Note: the PDK is modified. The flow below ran on ASAP7 with modified .lib files, in which the cells' delays, pin capacitances and power were randomly rescaled. The results are therefore not those of the original ASAP7. The other PDK files (.lef, .gds, wire RC) are unchanged.

===== config.mk =====
export PLATFORM = asap7
export DESIGN_NAME = bcd_display_scan
export DESIGN_NICKNAME = d
export VERILOG_FILES = /design/src/rtl/bcd_display_scan.sv
export SDC_FILE = /design/constraint.sdc
export NUM_CORES = 1
export LEC_CHECK = 0
export ABC_CLOCK_PERIOD_IN_PS = 520
export BUFFER_PORTS_ARGS = -buffer_cell BUFx2_ASAP7_75t_R
export CORE_MARGIN = 0.75
export CORE_UTILIZATION = 58
export CORNER = TC
export DETAILED_ROUTE_END_ITERATION = 7
export MAX_ROUTING_LAYER = M5
export PLACE_DENSITY = 0.8
export SLEW_MARGIN = 20
export SYNTH_ARGS = -nofsm -noshare
export SYNTH_HDL_FRONTEND = slang
export SYNTH_SLANG_ARGS = --single-unit
export TC_NLDM_LIB_FILES = /design/modified/asap7sc7p5t_AO_RVT_TT_nldm_211120.lib /design/modified/asap7sc7p5t_INVBUF_RVT_TT_nldm_220122.lib /design/modified/asap7sc7p5t_OA_RVT_TT_nldm_211120.lib /design/modified/asap7sc7p5t_SIMPLE_RVT_TT_nldm_211120.lib /design/modified/asap7sc7p5t_SEQ_RVT_TT_nldm_220123.lib

===== constraint.sdc =====
# times in ps, capacitances in fF
create_clock -name CLK -period 520 [get_ports CLK]
set_clock_uncertainty 10 [all_clocks]
set_input_delay 52 -clock CLK [delete_from_list [all_inputs] [get_ports CLK]]
set_output_delay 52 -clock CLK [all_outputs]
set_load 5 [all_outputs]

===== src/rtl/bcd_display_scan.sv =====
// bcd_display_scan: two-digit multiplexed 7-segment scanner with per-frame snapshot, leading-zero blanking and blink
module bcd_display_scan #(
  parameter int SCAN_DIV     = 50000,
  parameter int BLINK_FRAMES = 64,
  parameter int COMMON_ANODE = 1
) (
  input  logic       CLK,
  input  logic       RESET,
  input  logic       en,
  input  logic [3:0] QH,
  input  logic [3:0] QL,
  input  logic       BLINK,
  output logic [6:0] SEG,
  output logic [1:0] AN,
  output logic       FRAME
);
  localparam int PW = $clog2(SCAN_DIV);
  localparam int BW = $clog2(2 * BLINK_FRAMES);
  localparam logic [6:0] SEG_LUT [16] = '{
    7'h3F, 7'h06, 7'h5B, 7'h4F, 7'h66, 7'h6D, 7'h7D, 7'h07,
    7'h7F, 7'h6F, 7'h40, 7'h40, 7'h40, 7'h40, 7'h40, 7'h40
  };
  typedef enum logic {DIG_L, DIG_H} state_t;
  state_t        st_q, st_d;
  logic [PW-1:0] p_q, p_d;
  logic [3:0]    sh_q, sh_d, sl_q, sl_d;
  logic [BW-1:0] b_q, b_d;
  logic [6:0]    seg_q, seg_d;
  logic [1:0]    an_q, an_d;
  logic          frame_q, frame_d;
  logic          tick, fs, vis, lit;
  logic [3:0]    dig;
  always_comb begin
    tick    = p_q == PW'(SCAN_DIV - 1);
    fs      = tick && st_q == DIG_H;
    p_d     = tick ? '0 : p_q + 1'b1;
    st_d    = tick ? (st_q == DIG_L ? DIG_H : DIG_L) : st_q;
    sh_d    = fs ? QH : sh_q;
    sl_d    = fs ? QL : sl_q;
    b_d     = !BLINK ? '0 : !fs ? b_q : b_q == BW'(2 * BLINK_FRAMES - 1) ? '0 : b_q + 1'b1;
    // dropping BLINK shows the display at once, before b has been cleared
    vis     = !BLINK || b_q < BW'(BLINK_FRAMES);
    dig     = st_q == DIG_H ? sh_q : sl_q;
    lit     = en && vis && !(st_q == DIG_H && sh_q == 4'd0);
    seg_d   = lit ? SEG_LUT[dig] : '0;
    an_d    = (lit && p_q != '0) ? (st_q == DIG_H ? 2'b10 : 2'b01) : 2'b00;
    frame_d = fs;
  end
  always_ff @(posedge CLK) begin
    if (RESET) begin
      p_q     <= '0;
      st_q    <= DIG_L;
      sh_q    <= '0;
      sl_q    <= '0;
      b_q     <= '0;
      seg_q   <= '0;
      an_q    <= '0;
      frame_q <= 1'b0;
    end else begin
      p_q     <= p_d;
      st_q    <= st_d;
      sh_q    <= sh_d;
      sl_q    <= sl_d;
      b_q     <= b_d;
      seg_q   <= seg_d;
      an_q    <= an_d;
      frame_q <= frame_d;
    end
  end
  assign SEG   = (COMMON_ANODE != 0) ? ~seg_q : seg_q;
  assign AN    = (COMMON_ANODE != 0) ? ~an_q : an_q;
  assign FRAME = frame_q;
endmodule


===== asap7_excerpts/config.mk =====
# Excerpt of asap7/config.mk
# The design's config.mk overrides what is set with ?=.
export DONT_USE_CELLS          = *x1p*_ASAP7* *xp*_ASAP7*
export DONT_USE_CELLS          += SDF* ICG*
export IO_PLACER_H             ?= M4
export IO_PLACER_V             ?= M5
export MIN_ROUTING_LAYER       ?= M2
export MIN_CLK_ROUTING_LAYER   ?= M4
export MAX_ROUTING_LAYER       ?= M7

===== asap7_excerpts/tech.lef =====
# Excerpt of asap7/lef/asap7_tech_1x_201209.lef
LAYER M1
  TYPE ROUTING ;
  DIRECTION VERTICAL ;
  PITCH 0.036 ;
  WIDTH 0.018 ;
END M1
LAYER M2
  TYPE ROUTING ;
  DIRECTION HORIZONTAL ;
  WIDTH 0.018 ;
  PITCH 0.045 0.036 ;
END M2
LAYER M3
  TYPE ROUTING ;
  DIRECTION VERTICAL ;
  PITCH 0.036 ;
  WIDTH 0.018 ;
END M3
LAYER M4
  TYPE ROUTING ;
  DIRECTION HORIZONTAL ;
  PITCH 0.048 ;
  WIDTH 0.024 ;
END M4
LAYER M5
  TYPE ROUTING ;
  DIRECTION VERTICAL ;
  PITCH 0.048 ;
  WIDTH 0.024 ;
END M5
LAYER M6
  TYPE ROUTING ;
  DIRECTION HORIZONTAL ;
  PITCH 0.064 ;
  WIDTH 0.032 ;
END M6
LAYER M7
  TYPE ROUTING ;
  DIRECTION VERTICAL ;
  PITCH 0.064 ;
  WIDTH 0.032 ;
  TYPE ROUTING ;
  DIRECTION VERTICAL ;
END M7
# Excerpt of asap7/lef/asap7sc7p5t_28_R_1x_220121a.lef
SITE asap7sc7p5t
  CLASS CORE ;
  SIZE 0.054 BY 0.270 ;
END asap7sc7p5t

===== asap7_excerpts/setRC.tcl =====
# Excerpt of asap7/setRC.tcl
# kohm/um and fF/um, for estimates until the routed wires are extracted.
set_layer_rc -layer M2 -resistance 4.62311E-02 -capacitance 1.84542E-01
set_layer_rc -layer M3 -resistance 3.63251E-02 -capacitance 1.53955E-01
set_layer_rc -layer M4 -resistance 2.03083E-02 -capacitance 1.89434E-01
set_layer_rc -layer M5 -resistance 1.93005E-02 -capacitance 1.71593E-01
set_layer_rc -layer M6 -resistance 1.18619E-02 -capacitance 1.76146E-01
set_layer_rc -layer M7 -resistance 1.25311E-02 -capacitance 1.47030E-01
set_wire_rc -signal -resistance 3.23151E-02 -capacitance 1.73323E-01
set_wire_rc -clock -resistance 5.13971E-02 -capacitance 1.44549E-01

===== asap7_excerpts/modified/cells.lib =====
/* Modified .lib (not the original ASAP7 values) */
/* Excerpt of the modified library that the flow read. It holds, for a selection of cell families,
   the type with the most total area after synthesis. Some cells of the worst setup path after
   layout are included. Delay tables are given for some arcs of that path, cut to the rows and
   columns near its slews and loads. The other tables are samples, cut to their first index points.
   All files have the units and conditions of the first. Other cells, attributes and tables are
   omitted. */
/* /design/modified/asap7sc7p5t_AO_RVT_TT_nldm_211120.lib (modified) */
library (asap7sc7p5t_AO_RVT_TT_nldm_211120) {
  delay_model : table_lookup;
  capacitive_load_unit (1,ff);
  leakage_power_unit : "1pW";
  time_unit : "1ps";
  voltage_unit : "1V";
  nom_voltage : 0.7;
  lu_table_template (delay_template_7x7_x1) {
    variable_1 : input_net_transition;
    variable_2 : total_output_net_capacitance;
  }
  cell (AO21x1_ASAP7_75t_R) {
    area : 0.08748;
    leakage_power () {
      value : 84.9331;
    }
    pin (Y) {
      direction : output;
      function : "(A1 * A2) + (B)";
      timing () {
        related_pin : "A1";
        timing_sense : positive_unate;
        timing_type : combinational;
        cell_rise (delay_template_7x7_x1) {
          index_1 ("5, 10, 20");
          index_2 ("0.72, 1.44, 2.88");
          values ( \
            "18.3431, 21.9433, 28.4854", \
            "19.5619, 23.1604, 29.6965", \
            "21.8008, 25.4031, 31.9525" \
          );
        }
      }
    }
    pin (A1) {
      direction : input;
      capacitance : 0.411459;
      rise_capacitance : 0.411459;
      fall_capacitance : 0.405134;
    }
    pin (A2) {
      direction : input;
      capacitance : 0.421815;
      rise_capacitance : 0.421815;
      fall_capacitance : 0.421511;
    }
    pin (B) {
      direction : input;
      capacitance : 0.422345;
      rise_capacitance : 0.417737;
      fall_capacitance : 0.422345;
    }
  }
}
/* /design/modified/asap7sc7p5t_INVBUF_RVT_TT_nldm_220122.lib (modified) */
library (asap7sc7p5t_INVBUF_RVT_TT_nldm_211120) {
  lu_table_template (delay_template_7x7_x1) {
    variable_1 : input_net_transition;
    variable_2 : total_output_net_capacitance;
  }
  cell (BUFx2_ASAP7_75t_R) {
    area : 0.0729;
    leakage_power () {
      value : 85.9484;
    }
    pin (Y) {
      direction : output;
      function : "A";
      timing () {
        related_pin : "A";
        timing_sense : positive_unate;
        timing_type : combinational;
        cell_rise (delay_template_7x7_x1) {
          index_1 ("5, 10");
          index_2 ("1.44, 2.88, 5.76");
          values ( \
            "20.9097, 25.0035, 32.3806", \
            "23.1046, 27.1124, 34.6247" \
          );
        }
      }
    }
    pin (A) {
      direction : input;
      capacitance : 0.512908;
      rise_capacitance : 0.512908;
      fall_capacitance : 0.512861;
    }
  }
  cell (INVx1_ASAP7_75t_R) {
    area : 0.04374;
    leakage_power () {
      value : 31.7185;
    }
    pin (Y) {
      direction : output;
      function : "!A";
      timing () {
        related_pin : "A";
        timing_sense : negative_unate;
        timing_type : combinational;
        cell_rise (delay_template_7x7_x1) {
          index_1 ("5, 10");
          index_2 ("0.72, 1.44, 2.88");
          values ( \
            "7.32158, 10.4317, 16.51", \
            "9.22132, 12.3129, 18.3517" \
          );
        }
      }
    }
    pin (A) {
      direction : input;
      capacitance : 0.650924;
      rise_capacitance : 0.650924;
      fall_capacitance : 0.650629;
    }
  }
}
/* /design/modified/asap7sc7p5t_OA_RVT_TT_nldm_211120.lib (modified) */
library (asap7sc7p5t_OA_RVT_TT_nldm_211120) {
  lu_table_template (delay_template_7x7_x1) {
    variable_1 : input_net_transition;
    variable_2 : total_output_net_capacitance;
  }
  cell (OA211x2_ASAP7_75t_R) {
    area : 0.11664;
    leakage_power () {
      value : 142.601;
    }
    pin (Y) {
      direction : output;
      function : "(A1 * B * C) + (A2 * B * C)";
    }
    pin (A1) {
      direction : input;
      capacitance : 0.468568;
      rise_capacitance : 0.463798;
      fall_capacitance : 0.468568;
    }
    pin (A2) {
      direction : input;
      capacitance : 0.496232;
      rise_capacitance : 0.495985;
      fall_capacitance : 0.496232;
    }
    pin (B) {
      direction : input;
      capacitance : 0.37806;
      rise_capacitance : 0.37806;
      fall_capacitance : 0.372047;
    }
    pin (C) {
      direction : input;
      capacitance : 0.388276;
      rise_capacitance : 0.388276;
      fall_capacitance : 0.380022;
    }
  }
  cell (OAI21x1_ASAP7_75t_R) {
    area : 0.11664;
    pin (Y) {
      direction : output;
      function : "(!A1 * !A2) + (!B)";
      timing () {
        related_pin : "A1";
        timing_sense : negative_unate;
        timing_type : combinational;
        cell_rise (delay_template_7x7_x1) {
          index_1 ("40, 80, 160");
          index_2 ("0.72, 1.44");
          values ( \
            "25.1461, 30.3015", \
            "33.0774, 39.8555", \
            "43.877, 52.9273" \
          );
        }
      }
    }
    pin (A1) {
      direction : input;
      capacitance : 1.0679;
      rise_capacitance : 1.0679;
      fall_capacitance : 1.05317;
    }
    pin (A2) {
      direction : input;
      capacitance : 0.914397;
      rise_capacitance : 0.914397;
      fall_capacitance : 0.914325;
    }
    pin (B) {
      direction : input;
      capacitance : 1.20066;
      rise_capacitance : 1.19861;
      fall_capacitance : 1.20066;
    }
  }
}
/* /design/modified/asap7sc7p5t_SIMPLE_RVT_TT_nldm_211120.lib (modified) */
library (asap7sc7p5t_SIMPLE_RVT_TT_nldm_211120) {
  lu_table_template (delay_template_7x7_x1) {
    variable_1 : input_net_transition;
    variable_2 : total_output_net_capacitance;
  }
  power_lut_template (power_template_7x7_x1) {
    variable_1 : input_transition_time;
    variable_2 : total_output_net_capacitance;
  }
  cell (AND2x2_ASAP7_75t_R) {
    area : 0.08748;
    leakage_power () {
      value : 89.8716;
    }
    pin (Y) {
      direction : output;
      function : "(A * B)";
      internal_power () {
        related_pin : "B";
        rise_power (power_template_7x7_x1) {
          index_1 ("5, 10");
          index_2 ("1.44, 2.88, 5.76");
          values ( \
            "0.274902, 0.287348, 0.300091", \
            "0.269593, 0.281901, 0.294937" \
          );
        }
      }
    }
    pin (A) {
      direction : input;
      capacitance : 0.425327;
      rise_capacitance : 0.425327;
      fall_capacitance : 0.413691;
    }
    pin (B) {
      direction : input;
      capacitance : 0.463163;
      rise_capacitance : 0.462902;
      fall_capacitance : 0.463163;
    }
  }
  cell (AND3x2_ASAP7_75t_R) {
    area : 0.10206;
    pin (Y) {
      direction : output;
      function : "(A * B * C)";
      timing () {
        related_pin : "C";
        timing_sense : positive_unate;
        timing_type : combinational;
        cell_rise (delay_template_7x7_x1) {
          index_1 ("40, 80, 160");
          index_2 ("1.44, 2.88, 5.76");
          values ( \
            "62.2787, 70.0077, 82.7577", \
            "71.3723, 79.2858, 92.2885", \
            "84.8195, 93.0613, 106.351" \
          );
        }
      }
    }
    pin (A) {
      direction : input;
      capacitance : 0.519603;
      rise_capacitance : 0.518466;
      fall_capacitance : 0.519603;
    }
    pin (B) {
      direction : input;
      capacitance : 0.484708;
      rise_capacitance : 0.484708;
      fall_capacitance : 0.474645;
    }
    pin (C) {
      direction : input;
      capacitance : 0.51402;
      rise_capacitance : 0.51402;
      fall_capacitance : 0.503242;
    }
  }
  cell (MAJx2_ASAP7_75t_R) {
    area : 0.13122;
    leakage_power () {
      value : 131.749;
    }
    pin (Y) {
      direction : output;
      function : "(A * B) + (A * C) + (B * C)";
      timing () {
        related_pin : "A";
        timing_sense : positive_unate;
        timing_type : combinational;
        cell_rise (delay_template_7x7_x1) {
          index_1 ("5, 10");
          index_2 ("1.44, 2.88");
          values ( \
            "21.5884, 25.4192", \
            "23.058, 26.8812" \
          );
        }
      }
    }
    pin (A) {
      direction : input;
      capacitance : 0.681285;
      rise_capacitance : 0.68087;
      fall_capacitance : 0.681285;
    }
    pin (B) {
      direction : input;
      capacitance : 1.28559;
      rise_capacitance : 1.2754;
      fall_capacitance : 1.28559;
    }
    pin (C) {
      direction : input;
      capacitance : 1.09327;
      rise_capacitance : 1.09327;
      fall_capacitance : 1.09232;
    }
  }
  cell (NAND2x1_ASAP7_75t_R) {
    area : 0.08748;
    leakage_power () {
      value : 70.2513;
    }
    pin (Y) {
      direction : output;
      function : "(!A) + (!B)";
      timing () {
        related_pin : "A";
        timing_sense : negative_unate;
        timing_type : combinational;
        cell_rise (delay_template_7x7_x1) {
          index_1 ("5, 10, 20");
          index_2 ("0.72, 1.44");
          values ( \
            "13.8015, 17.7439", \
            "16.083, 20.1548", \
            "20.9484, 24.9435" \
          );
        }
      }
      internal_power () {
        related_pin : "B";
        rise_power (power_template_7x7_x1) {
          index_1 ("5, 10");
          index_2 ("0.72, 1.44");
          values ( \
            "0.226857, 0.235881", \
            "0.217932, 0.225003" \
          );
        }
      }
    }
    pin (A) {
      direction : input;
      capacitance : 0.990183;
      rise_capacitance : 0.990183;
      fall_capacitance : 0.953971;
    }
    pin (B) {
      direction : input;
      capacitance : 0.990331;
      rise_capacitance : 0.988843;
      fall_capacitance : 0.990331;
    }
  }
  cell (NOR2x1_ASAP7_75t_R) {
    area : 0.08748;
    leakage_power () {
      value : 44.3139;
    }
    pin (Y) {
      direction : output;
      function : "(!A * !B)";
      timing () {
        related_pin : "A";
        timing_sense : negative_unate;
        timing_type : combinational;
        cell_rise (delay_template_7x7_x1) {
          index_1 ("5, 10");
          index_2 ("0.72, 1.44");
          values ( \
            "9.49606, 12.3667", \
            "11.0345, 13.9278" \
          );
        }
      }
    }
    pin (A) {
      direction : input;
      capacitance : 0.951292;
      rise_capacitance : 0.915556;
      fall_capacitance : 0.951292;
    }
    pin (B) {
      direction : input;
      capacitance : 0.966321;
      rise_capacitance : 0.966321;
      fall_capacitance : 0.963974;
    }
  }
  cell (OR3x1_ASAP7_75t_R) {
    area : 0.08748;
    leakage_power () {
      value : 91.8714;
    }
    pin (Y) {
      direction : output;
      function : "(A) + (B) + (C)";
    }
    pin (A) {
      direction : input;
      capacitance : 0.615169;
      rise_capacitance : 0.615169;
      fall_capacitance : 0.612988;
    }
    pin (B) {
      direction : input;
      capacitance : 0.575184;
      rise_capacitance : 0.563413;
      fall_capacitance : 0.575184;
    }
    pin (C) {
      direction : input;
      capacitance : 0.575482;
      rise_capacitance : 0.562612;
      fall_capacitance : 0.575482;
    }
  }
  cell (OR4x1_ASAP7_75t_R) {
    area : 0.10206;
    pin (Y) {
      direction : output;
      function : "(A) + (B) + (C) + (D)";
      timing () {
        related_pin : "A";
        timing_sense : positive_unate;
        timing_type : combinational;
        cell_fall (delay_template_7x7_x1) {
          index_1 ("20, 40, 80");
          index_2 ("2.88, 5.76");
          values ( \
            "48.7253, 60.5446", \
            "54.7732, 66.6017", \
            "64.7101, 76.8904" \
          );
        }
      }
    }
    pin (A) {
      direction : input;
      capacitance : 0.620022;
      rise_capacitance : 0.620022;
      fall_capacitance : 0.616198;
    }
    pin (B) {
      direction : input;
      capacitance : 0.573929;
      rise_capacitance : 0.562717;
      fall_capacitance : 0.573929;
    }
    pin (C) {
      direction : input;
      capacitance : 0.569688;
      rise_capacitance : 0.55851;
      fall_capacitance : 0.569688;
    }
    pin (D) {
      direction : input;
      capacitance : 0.589921;
      rise_capacitance : 0.576984;
      fall_capacitance : 0.589921;
    }
  }
  cell (XOR2x2_ASAP7_75t_R) {
    area : 0.16038;
    leakage_power () {
      value : 155.542;
    }
    pin (Y) {
      direction : output;
      function : "(A * !B) + (!A * B)";
      timing () {
        related_pin : "A";
        timing_sense : positive_unate;
        timing_type : combinational;
        when : "!B";
        cell_rise (delay_template_7x7_x1) {
          index_1 ("5, 10, 20");
          index_2 ("1.44, 2.88");
          values ( \
            "28.2207, 33.0068", \
            "29.6986, 34.4814", \
            "32.4388, 37.1994" \
          );
        }
      }
    }
    pin (A) {
      direction : input;
      capacitance : 0.718253;
      rise_capacitance : 0.654535;
      fall_capacitance : 0.718253;
    }
    pin (B) {
      direction : input;
      capacitance : 0.758184;
      rise_capacitance : 0.758184;
      fall_capacitance : 0.752183;
    }
  }
}
/* /design/modified/asap7sc7p5t_SEQ_RVT_TT_nldm_220123.lib (modified) */
library (asap7sc7p5t_SEQ_RVT_TT_nldm_220123) {
  lu_table_template (delay_template_7x7) {
    variable_1 : input_net_transition;
    variable_2 : total_output_net_capacitance;
  }
  power_lut_template (passive_power_template_7x1) {
    variable_1 : input_transition_time;
  }
  cell (DFFHQNx1_ASAP7_75t_R) {
    area : 0.2916;
    leakage_power () {
      value : 218.25;
    }
    pin (QN) {
      direction : output;
      function : "IQN";
      timing () {
        related_pin : "CLK";
        timing_sense : non_unate;
        timing_type : rising_edge;
        cell_fall (delay_template_7x7) {
          index_1 ("40, 80");
          index_2 ("2.88, 5.76");
          values ( \
            "98.8066, 116.46", \
            "109.799, 127.463" \
          );
        }
      }
    }
    pin (CLK) {
      direction : input;
      capacitance : 0.394031;
      rise_capacitance : 0.393808;
      fall_capacitance : 0.394031;
      internal_power () {
        when : "(!D * !QN)";
        fall_power (passive_power_template_7x1) {
          index_1 ("5, 10, 20");
          values ( \
            "0.803372, 0.798567, 0.790308" \
          );
        }
      }
    }
    pin (D) {
      direction : input;
      capacitance : 0.463822;
      rise_capacitance : 0.463822;
      fall_capacitance : 0.461236;
    }
    ff (IQN,IQNN) {
      clocked_on : "CLK";
      next_state : "!D";
    }
  }
}

# results with the modified .lib
Yosys cells after proc, flatten, opt, wreduce, memory -nomap -nowiden
Memories as Yosys holds them, arrays and structs flattened. A register that Yosys moved wholly into a read port is not among the register bits.
Cells that the tools add are included.
Storage, ports and cells
  output and inout bits: 10
  bits in registers: 35
  input port bits: 12
  memory bits (read-only): 112
  memories kept: 1
  word-level logic and storage cells: 37
Operators by class
  $add $sub $neg: 2
  eq/ne operators: 2
  multiplexer cells: 4
  bitwise gates (word level): 6
  reductions and logical operators: 14
  magnitude comparators: 1
Memories
  (no name shown): words 16, width 7, rd ports 1, clocked after memory_dff 1, write ports 0, RTL line 45  | seg_d = lit ? SEG_LUT[dig] : '0;
Operators with widths (count)
  adder 16 x 1 -> 16 bit (second input constant): 1
  == test 16 bit (second input constant): 1
  nonzero test 16 bit: 1
  OR reduction 2 bit: 4
  adder 7 x 1 -> 7 bit (second input constant): 1
  == test 7 bit (second input constant): 1
  < comparator 7 bit (second input constant): 1
  2-to-1 mux 7 bit: 1
  NOT 7 bit: 1
  logical AND 1 bit: 5
  NOT 4 -> 5 bit: 1
  logical NOT 4 bit: 1
  2-to-1 mux 4 bit: 1
  NOT 1 bit: 3
  logical NOT 1 bit: 2
  2-to-1 mux 2 bit: 1
  NOT 2 bit: 1
  logical OR 1 bit: 1
  2-to-1 mux 1 bit: 1

Logic depth before layout (Yosys ltp)
  depth after elaboration: 7
  mapped depth: 8

Worst setup path after synthesis
OpenSTA, ideal clock, no wires.
  kind: reg2reg
  start point: reg p_q[0]
  end point: reg p_q[12]
  cell stages (with the launch flop): 7
  path slack: 108.9 ps
  buffers on the path: 1
  arrival: 372.2 ps
  data required time: 481.1 ps
  library setup time: 28.9 ps
  period minus slack after synthesis: 411.1 ps
  path through: DFFHQNx1 -> OR5x1 -> OR5x1 -> BUFx3 -> OR4x2 -> XOR2x2 -> AND2x4
On the way
  longest elaborated chain between the ends: 2
  elaborated cells between the ends (all ways): 3
  those cells by class: add/sub (1); eq/ne (1); reduce/logical (1)
Ends and longest elaborated chain
  start: declaration: RTL line 25  | logic [PW-1:0] p_q, p_d;
  start signal: assignment: RTL line 60  | p_q <= p_d;
  branches (longest 2 deep; another with adder 16 x 1 -> 16 bit)
Several ways; the timed one is not identified.
A chain may end at the register's enable or synchronous reset.

Final worst setup path
  start point: reg p_q[0]
  end point: reg b_q[4]
On the way
  longest elaborated chain between the ends: 2
Ends and longest elaborated chain
  == test 16 bit: RTL line 34  | tick = p_q == PW'(SCAN_DIV - 1);
  logical AND 1 bit: RTL line 35  | fs = tick && st_q == DIG_H;
  end signal: assignment: RTL line 55  | b_q <= '0;
  end signal: assignment: RTL line 64  | b_q <= b_d;
  end: declaration: RTL line 27  | logic [BW-1:0] b_q, b_d;
Every way passes these cells.

Cells and area after synthesis, for the excerpt's cell types
Instances and area
  DFFHQNx1: count 42, total area 12.247 µm²
  AND2x2: count 19, total area 1.662 µm²
  NAND2x1: count 19, total area 1.662 µm²
  OR3x1: count 14, total area 1.225 µm²
  OA211x2: count 10, total area 1.166 µm²
  BUFx2: count 14, total area 1.021 µm²
  XOR2x2: count 6, total area 0.962 µm²
  OAI21x1: count 8, total area 0.933 µm²
  INVx1: count 11, total area 0.481 µm²
  OR4x1: count 4, total area 0.408 µm²
  AO21x1: count 4, total area 0.350 µm²
  AND3x2: count 3, total area 0.306 µm²
  MAJx2: count 1, total area 0.131 µm²
  NOR2x1: count 1, total area 0.087 µm²
  types not in the excerpt (14): count 49, total area 5.365 µm²
  all cells: count 205, total area 28.008 µm²

Worst setup path after layout, arc by arc
With extracted wires. A load is pins plus wire; the timer also models wire resistance, so a delay can differ from the table's value at that load.
Start of the path
  kind: reg2reg
  clock arrival at the launching flip-flop: 64.9 ps
Arc by arc
  DFFHQNx1: timing arc CLK -> QN, edge in and out rise -> fall, input wire delay 0.0 ps, input slew 42.5 ps, load capacitance 4.97 fF, arc delay 112.0 ps, arrival at the output 176.9 ps
  OR4x1: timing arc A -> Y, edge in and out fall -> fall, input wire delay 0.2 ps, input slew 71.8 ps, load capacitance 3.58 fF, arc delay 65.5 ps, arrival at the output 242.6 ps
  OR2x2: timing arc B -> Y, edge in and out fall -> fall, input wire delay 0.3 ps, input slew 38.1 ps, load capacitance 3.96 fF, arc delay 40.8 ps, arrival at the output 283.6 ps
  OR4x1: timing arc D -> Y, edge in and out fall -> fall, input wire delay 0.6 ps, input slew 22.4 ps, load capacitance 16.18 fF, arc delay 101.5 ps, arrival at the output 385.7 ps
  OAI21x1: timing arc A1 -> Y, edge in and out fall -> rise, input wire delay 1.6 ps, input slew 133.8 ps, load capacitance 0.56 fF, arc delay 38.5 ps, arrival at the output 425.7 ps
  AND3x2: timing arc C -> Y, edge in and out rise -> rise, input wire delay 0.0 ps, input slew 43.6 ps, load capacitance 0.56 fF, arc delay 58.4 ps, arrival at the output 484.1 ps
End of the path
  arrival: 484.2 ps
  data required time: 554.2 ps
  path slack: 70.0 ps

# results with the modified .lib
==> impl_metrics.py <==
metrics = {
    "sta": {
        "final_max_slew_viol_count": 0,
        "post-route-min-period_ps": 450,
        "setup_tns_ps": 0,
        "min_period_over_period_pct": 86.5,
        "relSlewSlack_pct": 48.7,
        "worst_pin_slew_ps": 164,
        "rsz0062_at_grt": "false",
        "hold_violations": 0,
        "setup_viol": 0,
        "clock.fmax_ghz": 2.22,
    },
    "route": {
        "drt_iter0_markers": 16,
        "wl_per_cell_um": 1.45,
        "drc": 0,
        "routed_via_density": 6.27,
        "routed-wl-m3_um": 192,
        "drt_wl_total_um": 387,
        "num_vias": 1667,
        "wl_m4_um": 25,
        "m2_length_um": 157,
        "first_pass_iters": 2,
        "drtAntennaViolNets": 0,
    },
    "synthesis": {
        "ys.flop_type": "DFFHQNx1",
        "yosysSeqAreaShare_pct": 43.7,
        "ys_top_cells_by_area": "DFFHQNx1 44%, AND2x2 5.9%, NAND2x1 5.9%",
        "post_synth_num_cell_types": 28,
        "synth-async-reset-ratio_pct": 0,
        "synth_area_per_cell_um2": 0.137,
        "yosysMostFrequentCell": "DFFHQNx1",
        "syn-num-nets": 217,
        "netlist_area_um2": 28.0,
        "synthCells": 205,
        "synthTopCellsByCount": "42 x DFFHQNx1, 19 x AND2x2, 19 x NAND2x1, 15 x AND3x1",
        "synth_top_area_share_pct": 43.7,
        "ys_ff_latch": 42,
        "yosys.area.top_type": "DFFHQNx1",
        "ys_warn_count": 1,
    },
    "hold_path": {
        "hold_path_class": "in -> reg",
    },
    "clock_tree": {
        "insertion_delay_ps": 65,
        "cts_tree": "built",
        "cts.hold.buffers_added": 0,
        "clockBufferDepth": 2,
        "cts_root_buf": "BUFx2",
        "clock_sinks": 42,
        "cts_htree_levels": 2,
        "clk_pin_slew_worst_paths_ps": 43,
        "post-cts-setup-buffer-count": 0,
        "cts.repair.resized": 0,
        "numCtsBuffers": 5,
    },
    "flow_run": {
        "cap_violations": 0,
    },
    "critical_path": {
        "required_ps": 554,
        "worstPathArrival_ps": 484,
        "critPathMaxStageDelay_ps": 112,
        "worstPathBufferInverterCount": 0,
        "startpoint_type": "flip-flop",
        "crit_top_cell": "OR4x1",
        "critical_path_class": "reg -> reg",
        "crit_slowest_cell": "DFFHQNx1",
        "crit_path_max_fanout": 19,
        "path_delay_family": "simple AND/OR/NAND/NOR gates",
        "endpoint_kind": "flip-flop",
        "crit_chain": "OR4x1 > OR2x2 > OR4x1 > OAI21x1 > AND3x2",
    },
    "die": {
        "core_area_um2": 46.7,
        "die_area_um2": 71.4,
        "io_pins": 22,
        "die-width_um": 8.45,
        "rows": 25,
        "initial_core_util_pct": 60.0,
        "die_h_um": 8.45,
    },
    "global_routing": {
        "track_usage_pct": 9.88,
        "grt_pass1_wl_um": 684,
        "grt_pass1_vias": 1664,
        "grt_max_degree": 20,
        "grt_overflow_total": 0,
    },
    "final_layout": {
        "seq_area_um2": 12.2,
        "fill_cells": 252,
        "area_delta_synth_final_pct": 7.39,
        "multi_input_area_um2": 13.7,
        "nets": 227,
        "antenna_cells": 0,
        "drive_gt1_share_pct": 38.9,
    },
    "power_and_ir_drop": {
        "power_density_mw_per_mm2": 6300,
        "ir_drop_uv": 1240,
        "total_power_w": 0.000190,
        "leakage_nw": 22.6,
    },
    "status": {
        "outcome": "completed",
    },
    "place": {
        "portBuffers": 21,
        "gp_congestion": 0.523,
        "hpwlAfterDp_um": 301,
    },
}
==> cell type report <==
cell class              instances  share of cell area (%)
inverters                      11                    1.60
well taps                      50                    4.85
clock buffers                   6                    1.79
multi-input cells             134                    45.5
flip-flops and latches         42                    40.7
repair buffers                 21                    5.09
clock inverters                 2                   0.485
==> final timing paths <==
check            end    from  slack [ps]  depth (start not counted)
min          sl_q[0]   QL[0]           7                          2
max           b_q[4]  p_q[0]          70                          5
max reg2reg   b_q[4]  p_q[0]          70                          5
min reg2reg   b_q[1]  b_q[1]          95                          2
==> worst reg2reg max path, stage delays in order, from the launching register on <==
cell	delay, ps
DFFHQNx1	112
OR4x1	66
OR2x2	41
OR4x1	102
OAI21x1	40
AND3x2	58
==> flip-flops by register name, indices dropped and copies added (netlist names) <==
name   flops
sl_q       4
sh_q       4
seg_q      7
FRAME      1
b_q        7
an_q       2
st_q       1
p_q       16
==> layer usage <==
layer / share of wire [%] / global-route usage, %
M2: 41 / 16.3
M3: 50 / 15.5
M4: 6.5 / 2.64
M5: 2.8 / 2.46
M6: 0 / -
M7: 0 / -
==> kinds of logic after synthesis <==
kind of cell    after synthesis  share of synthesized area, %
compound gates               30                          12.0
flops                        42                          43.7
simple gates                 93                          30.7
buf+inv                      29                          7.44
xor+xnor                     10                          5.73
fa+ha+maj                     1                         0.469
==> report_power, final <==
part,switching [W],total [W],internal (W)
combinational,0.00000440,0.00000978,0.00000537
clock,0.0000275,0.0000442,0.0000167
sequential,0.00000117,0.000136,0.000134
==> per-stage QoR <==
stage                     cell area (um2)  hold slack, ps  setup WS, ps  std cells  util, %
final                                30.1            6.83          70.0        266     64.5
after global routing                 30.1            1.30          52.4        266     64.5
after CTS                            30.1            5.12          70.3        266     64.5
after detailed placement             29.4            87.1          78.2        258     63.0
after floorplan                      28.0            81.7           109        205        -
after global placement               29.4            87.0          85.9        258     63.0
==> cell usage in the layout (no fill, tap or decap), types with 2 or more instances in the layout <==
master    Yosys  layout
XOR2x2        6       6
OR2x2         5       5
OA211x2      10      10
INVx3         0       2
OAI21x1       8       8
AND3x2        3       3
AND4x1        4       4
OR4x1         4       4
OA21x2        4       4
NAND2x1      19      19
OR3x1        14      14
AOI21x1       3       3
AO21x1        4       4
XNOR2x2       4       4
AND2x2       19      19
DFFHQNx1     42      42
AND3x1       15      15
INVx1        11      11
OR4x2         2       2
BUFx2        14      26
OR5x1         5       5
(Power assumes the default switching activity.)
